==> src/rtl/mul_share_pkg.sv <==
// Shared widths and requester-ID type for the multiplier-sharing arbiter.
package mul_share_pkg;

    localparam int MUL_W   = 16;
    localparam int PROD_W  = 32;
    localparam int MAX_REQ = 8;

    typedef logic [$clog2(MAX_REQ)-1:0] req_id_t;

endpackage

==> src/rtl/mul_tag_fifo.sv <==
// Synchronous tag FIFO; pointers carry one extra wrap bit to tell full from empty.
module mul_tag_fifo #(
    parameter int DEPTH = 8,
    parameter int W     = 3
) (
    input  logic         clk,
    input  logic         rst_n,
    input  logic         push,
    input  logic         pop,
    input  logic [W-1:0] din,
    output logic         full,
    output logic         empty,
    output logic [W-1:0] head
);

    localparam int AW = (DEPTH > 1) ? $clog2(DEPTH) : 1;

    logic [AW:0]  wr_ptr;
    logic [AW:0]  rd_ptr;
    logic [W-1:0] mem [DEPTH];

    assign empty = (wr_ptr == rd_ptr);
    assign full  = (wr_ptr[AW] != rd_ptr[AW]) && (wr_ptr[AW-1:0] == rd_ptr[AW-1:0]);
    assign head  = mem[rd_ptr[AW-1:0]];

    always_ff @(posedge clk or negedge rst_n) begin
        if (!rst_n) begin
            wr_ptr <= '0;
            rd_ptr <= '0;
        end else begin
            if (push && !full) begin
                wr_ptr <= wr_ptr + (AW+1)'(1);
            end
            if (pop && !empty) begin
                rd_ptr <= rd_ptr + (AW+1)'(1);
            end
        end
    end

    always_ff @(posedge clk) begin
        if (push && !full) begin
            mem[wr_ptr[AW-1:0]] <= din;
        end
    end

endmodule

==> src/rtl/mul_share_arbiter.sv <==
// Round-robin sharing of one pipelined 16x16 multiplier among NUM_REQ requesters;
// a tag FIFO routes each product back to the requester that issued it.
module mul_share_arbiter
    import mul_share_pkg::*;
#(
    parameter int NUM_REQ   = 4,
    parameter int TAG_DEPTH = 8
) (
    input  logic                     clk,
    input  logic                     rst_n,
    input  logic [NUM_REQ-1:0]       req_valid,
    input  logic [NUM_REQ*MUL_W-1:0] req_a,
    input  logic [NUM_REQ*MUL_W-1:0] req_b,
    output logic [NUM_REQ-1:0]       req_ready,
    output logic [NUM_REQ-1:0]       rsp_valid,
    output logic [PROD_W-1:0]        rsp_data,
    output logic [MUL_W-1:0]         mul_a,
    output logic [MUL_W-1:0]         mul_b,
    output logic                     mul_en_in,
    input  logic                     mul_en_out,
    input  logic [PROD_W-1:0]        mul_out,
    output logic                     busy,
    output logic                     err_underflow
);

    req_id_t              last_grant;
    req_id_t              grant_id;
    req_id_t              tag_head;
    logic                 grant_found;
    logic                 accept;
    logic                 tag_full;
    logic                 tag_empty;
    logic                 tag_pop;
    logic [MUL_W-1:0]     sel_a;
    logic [MUL_W-1:0]     sel_b;
    logic [NUM_REQ-1:0]   rsp_sel;

    // Search order starts just after the previous winner and wraps once around.
    always_comb begin
        grant_found = 1'b0;
        grant_id    = last_grant;
        for (int unsigned off = 1; off <= NUM_REQ; off++) begin
            for (int unsigned i = 0; i < NUM_REQ; i++) begin
                if (!grant_found && req_valid[i] && (i == (32'(last_grant) + off) % NUM_REQ)) begin
                    grant_found = 1'b1;
                    grant_id    = req_id_t'(i);
                end
            end
        end
    end

    always_comb begin
        req_ready = '0;
        sel_a     = '0;
        sel_b     = '0;
        for (int unsigned i = 0; i < NUM_REQ; i++) begin
            if (32'(grant_id) == i) begin
                req_ready[i] = grant_found & ~tag_full;
                sel_a        = req_a[i*MUL_W +: MUL_W];
                sel_b        = req_b[i*MUL_W +: MUL_W];
            end
        end
    end

    always_comb begin
        rsp_sel = '0;
        for (int unsigned i = 0; i < NUM_REQ; i++) begin
            rsp_sel[i] = (32'(tag_head) == i);
        end
    end

    assign accept  = |req_ready;
    assign tag_pop = mul_en_out & ~tag_empty;
    assign busy    = ~tag_empty;

    always_ff @(posedge clk or negedge rst_n) begin
        if (!rst_n) begin
            mul_a         <= '0;
            mul_b         <= '0;
            mul_en_in     <= 1'b0;
            last_grant    <= req_id_t'(NUM_REQ - 1);
            rsp_valid     <= '0;
            rsp_data      <= '0;
            err_underflow <= 1'b0;
        end else begin
            mul_en_in <= accept;
            if (accept) begin
                mul_a      <= sel_a;
                mul_b      <= sel_b;
                last_grant <= grant_id;
            end
            rsp_valid <= tag_pop ? rsp_sel : '0;
            if (tag_pop) begin
                rsp_data <= mul_out;
            end
            if (mul_en_out && tag_empty) begin
                err_underflow <= 1'b1;
            end
        end
    end

    mul_tag_fifo #(
        .DEPTH (TAG_DEPTH),
        .W     ($bits(req_id_t))
    ) u_tag_fifo (
        .clk   (clk),
        .rst_n (rst_n),
        .push  (accept),
        .pop   (tag_pop),
        .din   (grant_id),
        .full  (tag_full),
        .empty (tag_empty),
        .head  (tag_head)
    );

endmodule

==> config.mk <==
export PLATFORM = ihp-sg13g2
export DESIGN_NAME = mul_share_arbiter
export DESIGN_NICKNAME = d
export VERILOG_FILES = /design/src/rtl/mul_share_pkg.sv /design/src/rtl/mul_tag_fifo.sv /design/src/rtl/mul_share_arbiter.sv
export SDC_FILE = /design/constraint.sdc
export NUM_CORES = 1
export LEC_CHECK = 0
export BUFFER_PORTS_ARGS = -buffer_cell sg13g2_buf_2
export CAP_MARGIN = 0
export CORE_MARGIN = 25
export CORE_UTILIZATION = 47
export CTS_BUF_LIST = sg13g2_buf_4 sg13g2_buf_8
export CTS_CLUSTER_SIZE = 8
export DETAILED_ROUTE_END_ITERATION = 6
export GPL_ROUTABILITY_DRIVEN = 1
export HOLD_SLACK_MARGIN = 0.03
export PLACE_DENSITY = 0.81
export SKIP_LAST_GASP = 1
export SLEW_MARGIN = 20
export SYNTH_ARGS = -nofsm -noshare
export SYNTH_HDL_FRONTEND = slang
export SYNTH_SLANG_ARGS = --single-unit
==> constraint.sdc <==
create_clock -name clk -period 1.19 [get_ports clk]
set_clock_uncertainty 0.05 [all_clocks]
set_input_delay 0.119 -clock clk [delete_from_list [all_inputs] [get_ports clk]]
set_output_delay 0.119 -clock clk [all_outputs]
set_load 0.02 [all_outputs]
Word level (Yosys, flattened, before mapping) --
Memories as Yosys holds them, arrays and structs flattened. Cells that the tools add are included.
Storage, ports and cells: memories kept 1, memory bits (writable) 24, bits of input ports 167, register bits 81, output and inout port bits 75, word-level logic and storage cells 147
Memories:
- u_tag_fifo.mem | depth 8, bits a word 3, read ports 1, clocked after Yosys merged registers in 0, wr ports 1, line mul_tag_fifo.sv:20 | logic [W-1:0] mem [DEPTH];
Operators by class: $add $sub $neg 6, eq/ne operators 21, bitwise gates (word level) 4, multiplexer cells 47, reduce and logical (&&, ||, !) cells 59
Operators with widths (count):
- $logic_not 32->1 | 4
- $mux 16 | 8
- $mux 3 | 16
- $logic_and 1x1->1 | 35
- $mux 1 | 22
- $logic_not 1->1 | 17
- $eq 2x2->1 const A | 8
- $eq 3x2->1 const B | 4
- $add 4x1->4 const B | 2
- $eq 1x2->1 const A | 4
- $eq 3x1->1 const B | 2
- $logic_not 3->1 | 2
- $add 2x1->2 const B | 2
- $add 2x2->2 const B | 2
- $eq 4x4->1 | 1
- $mux 4 | 1
- $reduce_or 4->1 | 1
- $eq 3x3->1 | 1
- $and 1x1->1 | 2
- $not 1->1 | 2
- $ne 1x1->1 | 1

Depth between registers and ports, before layout --
Gate-level depths: netlist (run 1).
word-level depth 70, depth in mapped cells 9, gate-level depth less buffers 6

By module --
Synthesis (run 1) repeated with hierarchy kept, for this count alone.
Unflattened totals: cells, all modules 756, area total of the unflattened synthesis 12654.2 um^2
By module, submodules not included:
- mul_share_arbiter | area an instance 9829.2 um^2, cells an instance 649, seq. area each 3576.2 um^2, times used 1
- mul_tag_fifo | area an instance 2825.0 um^2, cells an instance 107, seq. area each 1567.6 um^2, times used 1

Worst setup path after synthesis (run 1) --
Ideal clock, no wire load.
path type reg2out, start point reg last_grant[1], end point out req_ready[0], path buffers 3, data required time 1.021 ns, stages on the path, launching flop included 8, arrival time 1.012 ns, setup slack 0.009 ns, cell sequence dfrbpq_1 > buf_8 > mux2_1 > a22oi_1 > buf_2 > buf_2 > nand2_1 > nor3_1
On the way: word-level cells in the longest chain between the ends 66, elaborated cells on any way between the ends 101, classes of those cells 4 x add/sub; 12 x eq/ne; 33 x mux; 1 x bitwise; 51 x reduce/logical
RTL lines:
- from (decl) | line mul_share_arbiter.sv:26 | req_id_t last_grant;
- from (signal assigned) | line mul_share_arbiter.sv:81 | last_grant <= req_id_t'(NUM_REQ - 1);
- from (signal assigned) | line mul_share_arbiter.sv:90 | last_grant <= grant_id;
- $add 2x1->2 | line mul_share_arbiter.sv:44 | if (!grant_found && req_valid[i] && (i == (32'(last_grant) + off) % NUM_REQ)) begin
- $logic_not 32->1 | line mul_share_arbiter.sv:44
- $logic_and 1x1->1 | line mul_share_arbiter.sv:44
- $mux 1 | line mul_share_arbiter.sv:44
- $logic_not 1->1 | line mul_share_arbiter.sv:44
- $logic_and 1x1->1 (2 in a row) | line mul_share_arbiter.sv:44
- $mux 1 | line mul_share_arbiter.sv:44
- $logic_not 1->1 | line mul_share_arbiter.sv:44
- [... 47 more ...]
- $logic_not 1->1 | line mul_share_arbiter.sv:44
- $logic_and 1x1->1 (2 in a row) | line mul_share_arbiter.sv:44
- $mux 1 | line mul_share_arbiter.sv:44
- $logic_not 1->1 | line mul_share_arbiter.sv:44
- $logic_and 1x1->1 (2 in a row) | line mul_share_arbiter.sv:44
- $mux 3 / $mux 1 (equally long branches) | line mul_share_arbiter.sv:44
- $logic_not 3->1 / $and 1x1->1 (equally long branches) | line mul_share_arbiter.sv:57, mul_share_arbiter.sv:58
- $mux 1 * | line mul_share_arbiter.sv:57 | if (32'(grant_id) == i) begin
- to (decl) | line mul_share_arbiter.sv:14 | output logic [NUM_REQ-1:0] req_ready,
Every way passes the cells marked *; elsewhere a longest branch is shown, timed or not.

Final worst setup path (run 1) --
Same ends and word-level chain as after synthesis.

==> results of run 1 <==
[per-layer routing]
layer	vias up	wire length [µm]	global-route usage, %
Metal5	-	65	0
Metal4	4	1240	0.0789
Metal2	2764	16300	24.5
Metal3	226	14200	16.4
Metal1	2871	-	-
[logic make-up (layout without fill, tap and decap cells)]
kind of cell    Yosys count  in the layout
flops                   105            105
compound gates          132            132
xor+xnor                 13             13
buf+inv                 115            539
simple gates            113            113
mux                      58             58
other cells               1             24
[cell usage in the layout, fill, tap and decap left out, types with 4 or more instances in the layout]
master and instances:
a21oi_1 18, a21oi_2 4, a221oi_1 32, a22oi_1 48, and2_1 37, and3_1 20, buf_1 73, buf_16 9
buf_2 271, buf_4 15, buf_8 73, dfrbpq_1 99, dfrbpq_2 6, dlygate4sd3_1 30, inv_1 65, mux2_1 52
mux4_1 6, nand2_1 6, nand2_2 7, nand3_1 6, nand4_1 8, nor2_2 4, nor2b_1 4, nor4_2 6
o21ai_1 28, tiehi 24, xnor2_1 12
[power breakdown]
group / switching, mW / internal (mW)
clock network: 0.882 / 1.06
registers: 0.555 / 6.86
logic: 4.01 / 4.79
total: 5.45 / 12.7
[cell usage after synthesis, types with 5 or more instances]
cell type / count
mux2_1: 52
nor2b_1: 6
nand2_1: 11
nand3_1: 6
nor2_1: 6
and2_1: 37
nor4_2: 5
buf_2: 17
and3_1: 20
a221oi_1: 32
a22oi_1: 48
inv_1: 60
xnor2_1: 12
buf_4: 15
nand4_1: 8
a21oi_1: 22
buf_8: 17
mux4_1: 6
o21ai_1: 28
dfrbpq_1: 105
[per-stage QoR]
step                      TNS, ns  total power [mW]
final                       -7.90              18.2
after global routing       -15.25              19.0
after global placement      -2.25              14.2
after floorplan                 0              11.9
after CTS                   -6.20              17.5
after detailed placement    -5.36              14.4
[sequential cells by signal, indices dropped and copies added (netlist names)]
signal             count
mul_a                 16
rsp_data              32
mul_en_in              1
err_underflow          1
mul_b                 16
last_grant             3
u_tag_fifo.rd_ptr      4
u_tag_fifo.wr_ptr      4
u_tag_fifo.mem        24
rsp_valid              4
[area by class of cell]
| cell class | instances | share of cell area, % |
|---|---|---|
| sequential | 105 | 32.9 |
| clock buffer | 17 | 2.56 |
| inverter | 61 | 2.35 |
| multi-input combinational | 316 | 26.1 |
| tie | 24 | 1.11 |
| timing repair buffer | 454 | 34.7 |
| clock inverter | 7 | 0.243 |
[worst min-delay path by stage]
stage | cells past startpoint | from | slack, ns | endpoint
after CTS | 2 | mul_out[13] | 0.03 | rsp_data[13]
after global routing | 3 | req_b[59] | 0.04 | mul_b[11]
after detailed placement | 1 | u_tag_fifo.mem[6][2] | 0.22 | u_tag_fifo.mem[6][2]
after floorplan | 0 | rst_n | 0.17 | err_underflow
after global placement | 1 | u_tag_fifo.mem[6][2] | 0.22 | u_tag_fifo.mem[6][2]
final | 2 | mul_out[17] | 0.06 | rsp_data[17]
[what timing repair did]
| item | CTS | global route |
|---|---|---|
| hold endpoints to repair | 22 | 10 |
| setup buffers | 42 | 13 |
| endpoints found under the setup margin | 87 | 107 |
| pin swaps | 60 | 45 |
| gates resized for setup | 85 | 50 |
| hold buffers | 20 | 10 |
==> impl_results.md, run 1 <==
* Synth warn at 1
* WL per Instance at ~32 µm
* Largest net degree at the start of global routing at 17
* Initial drt markers at about 360
* Clock sink total at approximately 110
* GRT Total Usage at about a tenth
* Max FO, Critical Path at 7
* PortBufs at 241
* Crit path max-delay family: buffers and inverters
* Final setup viols at 95
* Final Critical Period at 1.39 ns
* Slowest stage cell on the critical path: dfrbpq_2
* Fill cell count at roughly 900
* Placer congestion estimate at between 0.6 and 0.7
* Via density at roughly 6
* Pre-CTS WS at -0.188 ns
* Maximum Capacitance Violations at 0
* Top post-synthesis cells by area: dfrbpq_1 49%, mux2_1 9.0%, a22oi_1 5.0%
* # H-tree levels at 4
* DRT antenna net count at 0
* Main synth FF type: dfrbpq_1
* Crit end category: output port
* Slack of the critical path at -0.198 ns
* Worst reg2reg path startpoint: last_grant[1]
* Reg area at 5150 µm²
* Compound-Gate Fraction of Synth Area at 14.0%
* Final count of hold timing violations at 0
* I/O pins at around 240
* Starting Density at between 40 and 50%
* Well Taps at 0
* RSZ-0062 raised after global routing: yes
* Root buffer cell: buf_8
* Buf+Inv Stages, Crit Path at 4
* Layout cell share with drive strength beyond 1 at around two fifths
* Multi-input logic area at roughly 4000 µm²
* Post-Layout Cell Count at about 980
* XOR/XNOR Fraction of Synth Area at around 1.8%
* Routed wire length at roughly 32 mm
* Core area at approximately 22000 µm²
* Synth Cell Area at 10400 µm²
* Final period utilization at 117%
* Row count at 39
* Area growth, synth to finish at 50.0%
* DRC viols at 0
* Final design utilization at between 70% and 80%
* Yosys top cell area share at roughly half
* Placed instance area at about 13000 µm²
* Mux share of post-synthesis cell area at roughly 11%
* Worst slew pin tran at roughly 0.23 ns
* Syn avg cell area at 19.4 µm²
* Arr. time, crit path at 1.22 ns
* Final Max Slew Viols at 0
* Critical path class: flop to output port
* # nets final at approximately 1100
* Final instance area at 15700 µm²
* WP depth at 8
* Vias in the first global route at 5725
* Max-fanout violation count at 1
* Fmax at just over 700 MHz
* Worst IR Drop VDD at about 0.012 V
* Clock Path Buffers at 2
* #FFs+latches synth at ~110
* Initial antenna violation count at 0
* Failing checks: max-fanout violations, negative setup slack
* Status: finished, violations left
* CTS tree: done
* CP peak stage delay at roughly 0.21 ns
* Leak Pwr at roughly 560 nW
* Die span in x at between 150 and 200 µm
* Slew HR at 90.8%
* CTS clk-pin slew, worst paths at around 0.03 ns
* Detailed Place HPWL at 23.2 mm
* Die height at approximately 200 µm
* Simple-Gate Fraction of Synth Area at 11.3%
* Reg-to-reg endpoint: mul_a[13]
* Placed cell count at approximately 890
* Critical path origin: last_grant[1]
* Worst Hold Class: primary input to flop
* Main combinational cell family by area after synthesis: compound AO/OA/AOI/OAI gates
* Fin Hold WS at between 0.06 and 0.07 ns
* Reg2reg setup slack at -0.17 ns
* Critical path data required time at about 1 ns
* Critical path destination: req_ready[0]
* First-pass GRT wire length at roughly 44 mm
* # diodes at 0
* CP Cell Sequence: buf_2 -> and2_1 -> o21ai_1 -> buf_8 -> buf_8 -> nand2_2 -> nor3_2 -> buf_2
* Pwr dens at 1160 nW/µm²
* Post-synthesis sequential area ratio at approximately 49%
* CP Launch Type: flop
* Synth cell types at 35
* Worst skew pair latency at 0.23 ns
* R2R cell count at 11
* Gate Count Post-Synth at ~540
* Overflow left after global routing at 0
* Die Area at around 40000 µm²
* Biggest area consumer among synthesized cells: dfrbpq_1
* Initial DRT Pass Iterations at 5
* Number of CTS-inserted buffers at 17
* Routed vias at roughly 5900
(Power assumes the default switching activity.)
==> inputs of run 2 (changes only) <==
Settings changed: CORE_ASPECT_RATIO set to 0.7.
==> impl_results.md, run 2 (synthesis results as in run 1) <==
* Status: finished, violations left
* Failing checks: max-fanout violations, negative setup slack
* Crit path max-delay family: buffers and inverters
* Worst slew pin tran at roughly 0.26 ns
* Leak Pwr at 531 nW
* Pwr dens at ~1200 nW/µm²
* Reg area at 5160 µm²
* DRT antenna net count at 0
* Via density at 6.00
* Largest register by flop count: rsp_data
* Arr. time, crit path at 1.43 ns
* CP Launch Type: flop
* Crit end category: flop
* Most common cell after layout, fill and taps aside: buf_2
* Switching Fraction at a little under a third
* Detailed Place HPWL at 23.1 mm
* Clock sink total at 105
* Placed cell count at a little under 900
* # nets final at about 1100
* Final period utilization at 115%
* Sequential share of power at between 40% and 50%
* Fin Hold WS at 0.0645 ns
* Reg2reg setup slack at -0.18 ns
* GRT Total Usage at 9.84%
* Worst hold path endpoint: mul_a[5]
* Initial DRT Pass Iterations at 4
* Clk network pwr share at a little over a tenth
* Critical path class: flop to flop
* Switch Pwr at roughly 5.5 mW
* CP peak stage delay at roughly 0.2 ns
* RSZ-0062 raised after global routing: yes
* Min-delay src: req_a[53]
* Overflow left after global routing at 0
* Die Area at between 30000 and 40000 µm²
* Post-Layout Cell Count at 968
* Well Taps at 0
* Reg-to-reg endpoint: u_tag_fifo.mem[7][1]
* CTS tree: done
* Largest net degree at the start of global routing at 17
* Worst skew pair latency at about 0.23 ns
* Row count at 32
* Starting Density at between 40% and 50%
* Final Critical Period at around 1.4 ns
* Overall power at approximately 18 mW
* Final setup viols at 67
* Final Max Slew Viols at 0
* Worst reg2reg path startpoint: u_tag_fifo.wr_ptr[1]
* Slack of the critical path at -0.181 ns
* Pre-CTS WS at -0.139 ns
* # H-tree levels at 4
* Initial drt markers at 408
* First-pass GRT wire length at around 44 mm
* Initial antenna violation count at 0
* Most frequent CP cell: nand4_1
* Routed vias at 5806
* R2R cell count at 10
* Buf+Inv Stages, Crit Path at 5
* Most frequent cells in the layout: 265 x buf_2, 96 x dfrbpq_1, 66 x inv_1, 66 x buf_1, 58 x buf_8
* Routed wire length at 32.7 mm
* CP Cell Sequence: xnor2_1 -> nand4_1 -> nand2b_2 -> buf_8 -> inv_16 -> buf_4 -> buf_16 -> nand4_1 -> buf_2 -> mux2_1
* Die span in x at between 200 and 250 µm
* Final instance area at around 16000 µm²
* Max FO, Critical Path at 4
* CTS clk-pin slew, worst paths at about 0.04 ns
* Root buffer cell: buf_8
* Fill cell count at between 800 and 900
* Placed instance area at 13200 µm²
* Pint at between 10 and 15 mW
* Slowest stage cell on the critical path: dfrbpq_2
* Hold Path Cell Cnt at 3
* Slew HR at 89.8%
* Number of CTS-inserted buffers at 17
* # diodes at 0
* Critical path data required time at about 1.3 ns
* WL per Instance at about 34 µm
* Final count of hold timing violations at 0
* Power share of the combinational group at 48.7%
* Max reg flops at 32
* DRC viols at 0
* Worst Hold Class: primary input to flop
* Multi-input logic area at roughly 4100 µm²
* Max-fanout violation count at 1
* Fmax at around 730 MHz
* Area growth, synth to finish at 51.0%
* Clock Path Buffers at 2
* PortBufs at approximately 240
* Worst IR Drop VDD at 0.0170 V
* Die height at approximately 170 µm
* Maximum Capacitance Violations at 0
* I/O pins at 242
* Layout cell share with drive strength beyond 1 at 40.3%
* Core area at roughly 21000 µm²
* Placer congestion estimate at ~0.62
* Vias in the first global route at 5743
-- run 2: power by group through the flow --
stage	clock [mW]	combinational [mW]	sequential, mW
5_1_grt	2.11	9.50	7.56
2_1_floorplan	0	4.05	7.86
3_5_place_dp	0	6.74	7.39
4_1_cts	1.94	7.66	7.39
6_report	1.95	8.94	7.45
3_3_place_gp	0	6.61	7.35
-- run 2: worst max-delay path by stage --
stage	startpoint	end	slack [ns]	cells past startpoint
CTS	u_tag_fifo.wr_ptr[1]	req_ready[1]	-0.19	8
global placement	u_tag_fifo.rd_ptr[2]	req_ready[1]	-0.08	8
global route	u_tag_fifo.rd_ptr[3]	u_tag_fifo.mem[7][1]	-0.26	10
floorplan	last_grant[1]	req_ready[0]	0.009	7
finish	u_tag_fifo.wr_ptr[1]	u_tag_fifo.mem[7][1]	-0.18	10
detailed placement	req_valid[1]	mul_a[13]	-0.14	9
-- run 2: timing repair --
action                                  4_1_cts  5_1_grt
resized for setup                            75       85
pin swaps                                    29       60
endpoints found under the hold margin        32        3
hold buffers                                 30        3
endpoints found under the setup margin       79       92
setup buffers                                28       26
-- run 2: cell type report --
type	count	share of cell area, %
timing repair buffer	438	35.2
multi-input combinational	316	25.9
tie	24	1.11
inverter	61	2.30
clock buffer	17	2.54
clock inverter	7	0.242
sequential	105	32.7
-- run 2: per-stage QoR --
stage	TNS, ns	util (%)
global route	-12.02	73.4
detailed placement	-3.88	61.6
CTS	-7.40	69.3
finish	-6.11	73.4
floorplan	0	-
global placement	-2.68	61.6
-- run 2: routing by layer --
metal / vias to the layer above / GRT usage [%] / wire, µm
Metal4: 0 / 0 / 1080
Metal3: 204 / 16.8 / 15000
Metal5: - / 0 / 0
Metal2: 2759 / 23.1 / 16600
Metal1: 2843 / - / -
-- run 2: worst min-delay path, delay by kind of cell --
family,cells,cell delay (ns)
compound gates,2,0.12
buf+inv,1,0.05
==> inputs of run 3 (changes only) <==
Settings changed: CORE_UTILIZATION 47 to 49, SYNTH_HIERARCHICAL set to 1.
==> impl_results.md, run 3 <==
* Placed cell count at approximately 1200
* Top post-synthesis cells by area: dfrbpq_1 41%, mux2_1 13%, nand4_1 5.7%
* Overflow left after global routing at 0
* RSZ-0062 raised after global routing: yes
* Core area at 25300 µm²
* Final Max Slew Viols at 0
* Row count at 35
* Well Taps at 0
* PortBufs at ~240
* Starting Density at between 40% and 50%
* Gate Count Post-Synth at around 760
* Final setup viols at roughly 110
* Final period utilization at 128%
* WL per Instance at roughly 34 µm
* Leak Pwr at roughly 630 nW
* # nets final at about 1400
* Number of CTS-inserted buffers at 17
* Routed wire length at about 43 mm
* Worst slew pin tran at 0.264 ns
* Reg area at 5150 µm²
* WL Metal4 at roughly 3.7 mm
* Via density at roughly 6.4
* Status: finished, violations left
* Die span in x at ~240 µm
* Metal3 routed WL at 17.6 mm
* Die height at between 150 and 200 µm
* Post-synthesis sequential area ratio at 40.6%
* Worst skew pair latency at 0.23 ns
* GRT Total Usage at 11.9%
* Maximum Capacitance Violations at 0
* Fill cell count at roughly 1100
* Layout cell share with drive strength beyond 1 at around 34%
* # diodes at 0
* Most common cell after layout, fill and taps aside: buf_2
* Largest register by flop count: rsp_data
* Arr. time, crit path at 1.58 ns
* Die Area at around 45000 µm²
* Main synth FF type: dfrbpq_1
* Detailed Place HPWL at about 30 mm
* Critical path class: flop to flop
* Syn avg cell area at between 15 and 20 µm²
* Routed vias at between 8000 and 9000
* Worst IR Drop VDD at 0.0275 V
* Placer congestion estimate at just over 0.6
* Initial drt markers at 598
* CP Launch Type: flop
* Largest net degree at the start of global routing at 17
* Placed instance area at ~16000 µm²
* DR top layer: Metal5
* #FFs+latches synth at about 110
* Most frequent cells in the layout: 298 x buf_2, 117 x buf_1, 99 x dfrbpq_1
* DRC viols at 0
* Critical path data required time at between 1 and 1.5 ns
* Fmax at 658 MHz
* Area growth, synth to finish at 43.7%
* Max reg flops at 32
* Slack of the critical path at -0.330 ns
* Crit end category: flop
* Clock sink total at between 100 and 150
* CTS tree: done
* Fin Setup TNS at -23.70 ns
* Multi-input logic area at between 6000 and 7000 µm²
* Yosys top cell area share at 40.6%
* Max FO, Critical Path at 5
* Vias in the first global route at 7892
* Pwr dens at approximately 1100 nW/µm²
* # H-tree levels at 4
* Metal2 Routed Length at 21.4 mm
* Final Critical Period at roughly 1.5 ns
* Top cells by count, synth: 105 x dfrbpq_1, 89 x mux2_1, 69 x nand3_1, 69 x o21ai_1, 68 x and2_1
* Initial antenna violation count at 0
* Synth warn at 4
* Final count of hold timing violations at 0
* Initial DRT Pass Iterations at 5
* I/O pins at approximately 240
* Post-Layout Cell Count at approximately 1300
* DRT antenna net count at 0
* Most frequent cell after synthesis: dfrbpq_1
* Final instance area at approximately 18000 µm²
* Synth Cell Area at approximately 13000 µm²
* Clock Path Buffers at 2
* Synth cell types at 36
* Slew HR at ~89%
* Overall power at around 21 mW
* Worst Hold Class: primary input to flop
* First-pass GRT wire length at 60.0 mm
* CTS clk-pin slew, worst paths at 0.04 ns
* Biggest area consumer among synthesized cells: dfrbpq_1
* Root buffer cell: buf_8
* Max-fanout violation count at 1
* Failing checks: max-fanout violations, negative setup slack
[run 3: cell types whose count changed in the layout (fill, tap and decap cells not counted), sizes merged, moves of 11 or more]
| cell | delta |
|---|---|
| buf | +86 |
| a221oi | -31 |
| inv | -11 |
| nand2 | +29 |
| o21ai | +41 |
| nand3 | +63 |
| mux2 | +40 |
| nand3b | +35 |
| nand4 | +58 |
| a22oi | -15 |
| a21oi | -19 |
| and2 | +31 |
| and3 | -18 |
[run 3: metrics by stage]
stage	util [%]	worst slack [ns]	hold slack, ns
after floorplan	-	-0.437	0.166
after global placement	64.2	-0.165	0.223
after detailed placement	64.2	-0.253	0.227
after CTS	70.5	-0.248	0.0322
after global routing	71.8	-0.385	0.0306
final	71.8	-0.330	0.0517
[run 3: report_power, final]
part           switching (mW)  total (mW)  internal (mW)
registers               0.591        7.45           6.86
clock network           0.996        2.08           1.08
logic                    5.40        11.1           5.71
total                    6.99        20.6           13.7
[run 3: repair_timing]
action                     4_1_cts  5_1_grt
pin swaps                       15       32
setup endpoints to repair      107      107
hold buffers                    27        2
setup buffers                   21       17
gates resized for setup         73       32
hold endpoints to repair        27        2
[run 3: cells by family (layout without fill, tap and decap cells)]
family | Yosys count | after routing | synth area share (%)
AO/OA/AOI/OAI | 107 | 107 | 8.21
flip-flops | 105 | 105 | 40.6
multiplexers | 98 | 98 | 15.0
XOR/XNOR | 12 | 12 | 1.38
other | 1 | 24 | 0.0574
AND/OR/NAND/NOR | 316 | 316 | 24.6
buffers and inverters | 117 | 594 | 10.1
[run 3: routing by layer]
metal | track usage [%] | up-vias
Metal5 | 0 | -
Metal1 | - | 3759
Metal3 | 17.6 | 488
Metal2 | 30.2 | 3775
Metal4 | 1.44 | 8
[run 3: final cells by class]
class	instances	area share [%]
multi-input cells	533	34.8
repair buffers	520	31.9
inverters	42	1.36
clock buffers	17	2.20
flip-flops and latches	105	28.3
tie cells	24	0.958
clock inverters	15	0.449
[run 3: final timing paths]
kind | endpoint | slack [ns] | cells past startpoint | from
max | u_tag_fifo/mem[3][0] | -0.33 | 8 | u_tag_fifo/wr_ptr[2]
min | rsp_data[27] | 0.05 | 2 | mul_out[27]
max reg2reg | u_tag_fifo/mem[3][0] | -0.33 | 8 | u_tag_fifo/wr_ptr[2]
min reg2reg | err_underflow | 0.26 | 1 | err_underflow
max in group asynchronous | mul_a[13] | 0.58 | 3 | rst_n
min in group asynchronous | rsp_data[2] | 0.09 | 1 | rst_n
[run 3: worst max-delay path: stages, from the launching register on]
cell and delay (ns):
dfrbpq_2 0.20, xor2_1 0.19, nor4_2 0.09, or2_2 0.18
inv_8 0.04, buf_1 0.06, nand3_1 0.13, or3_2 0.27
mux2_1 0.18
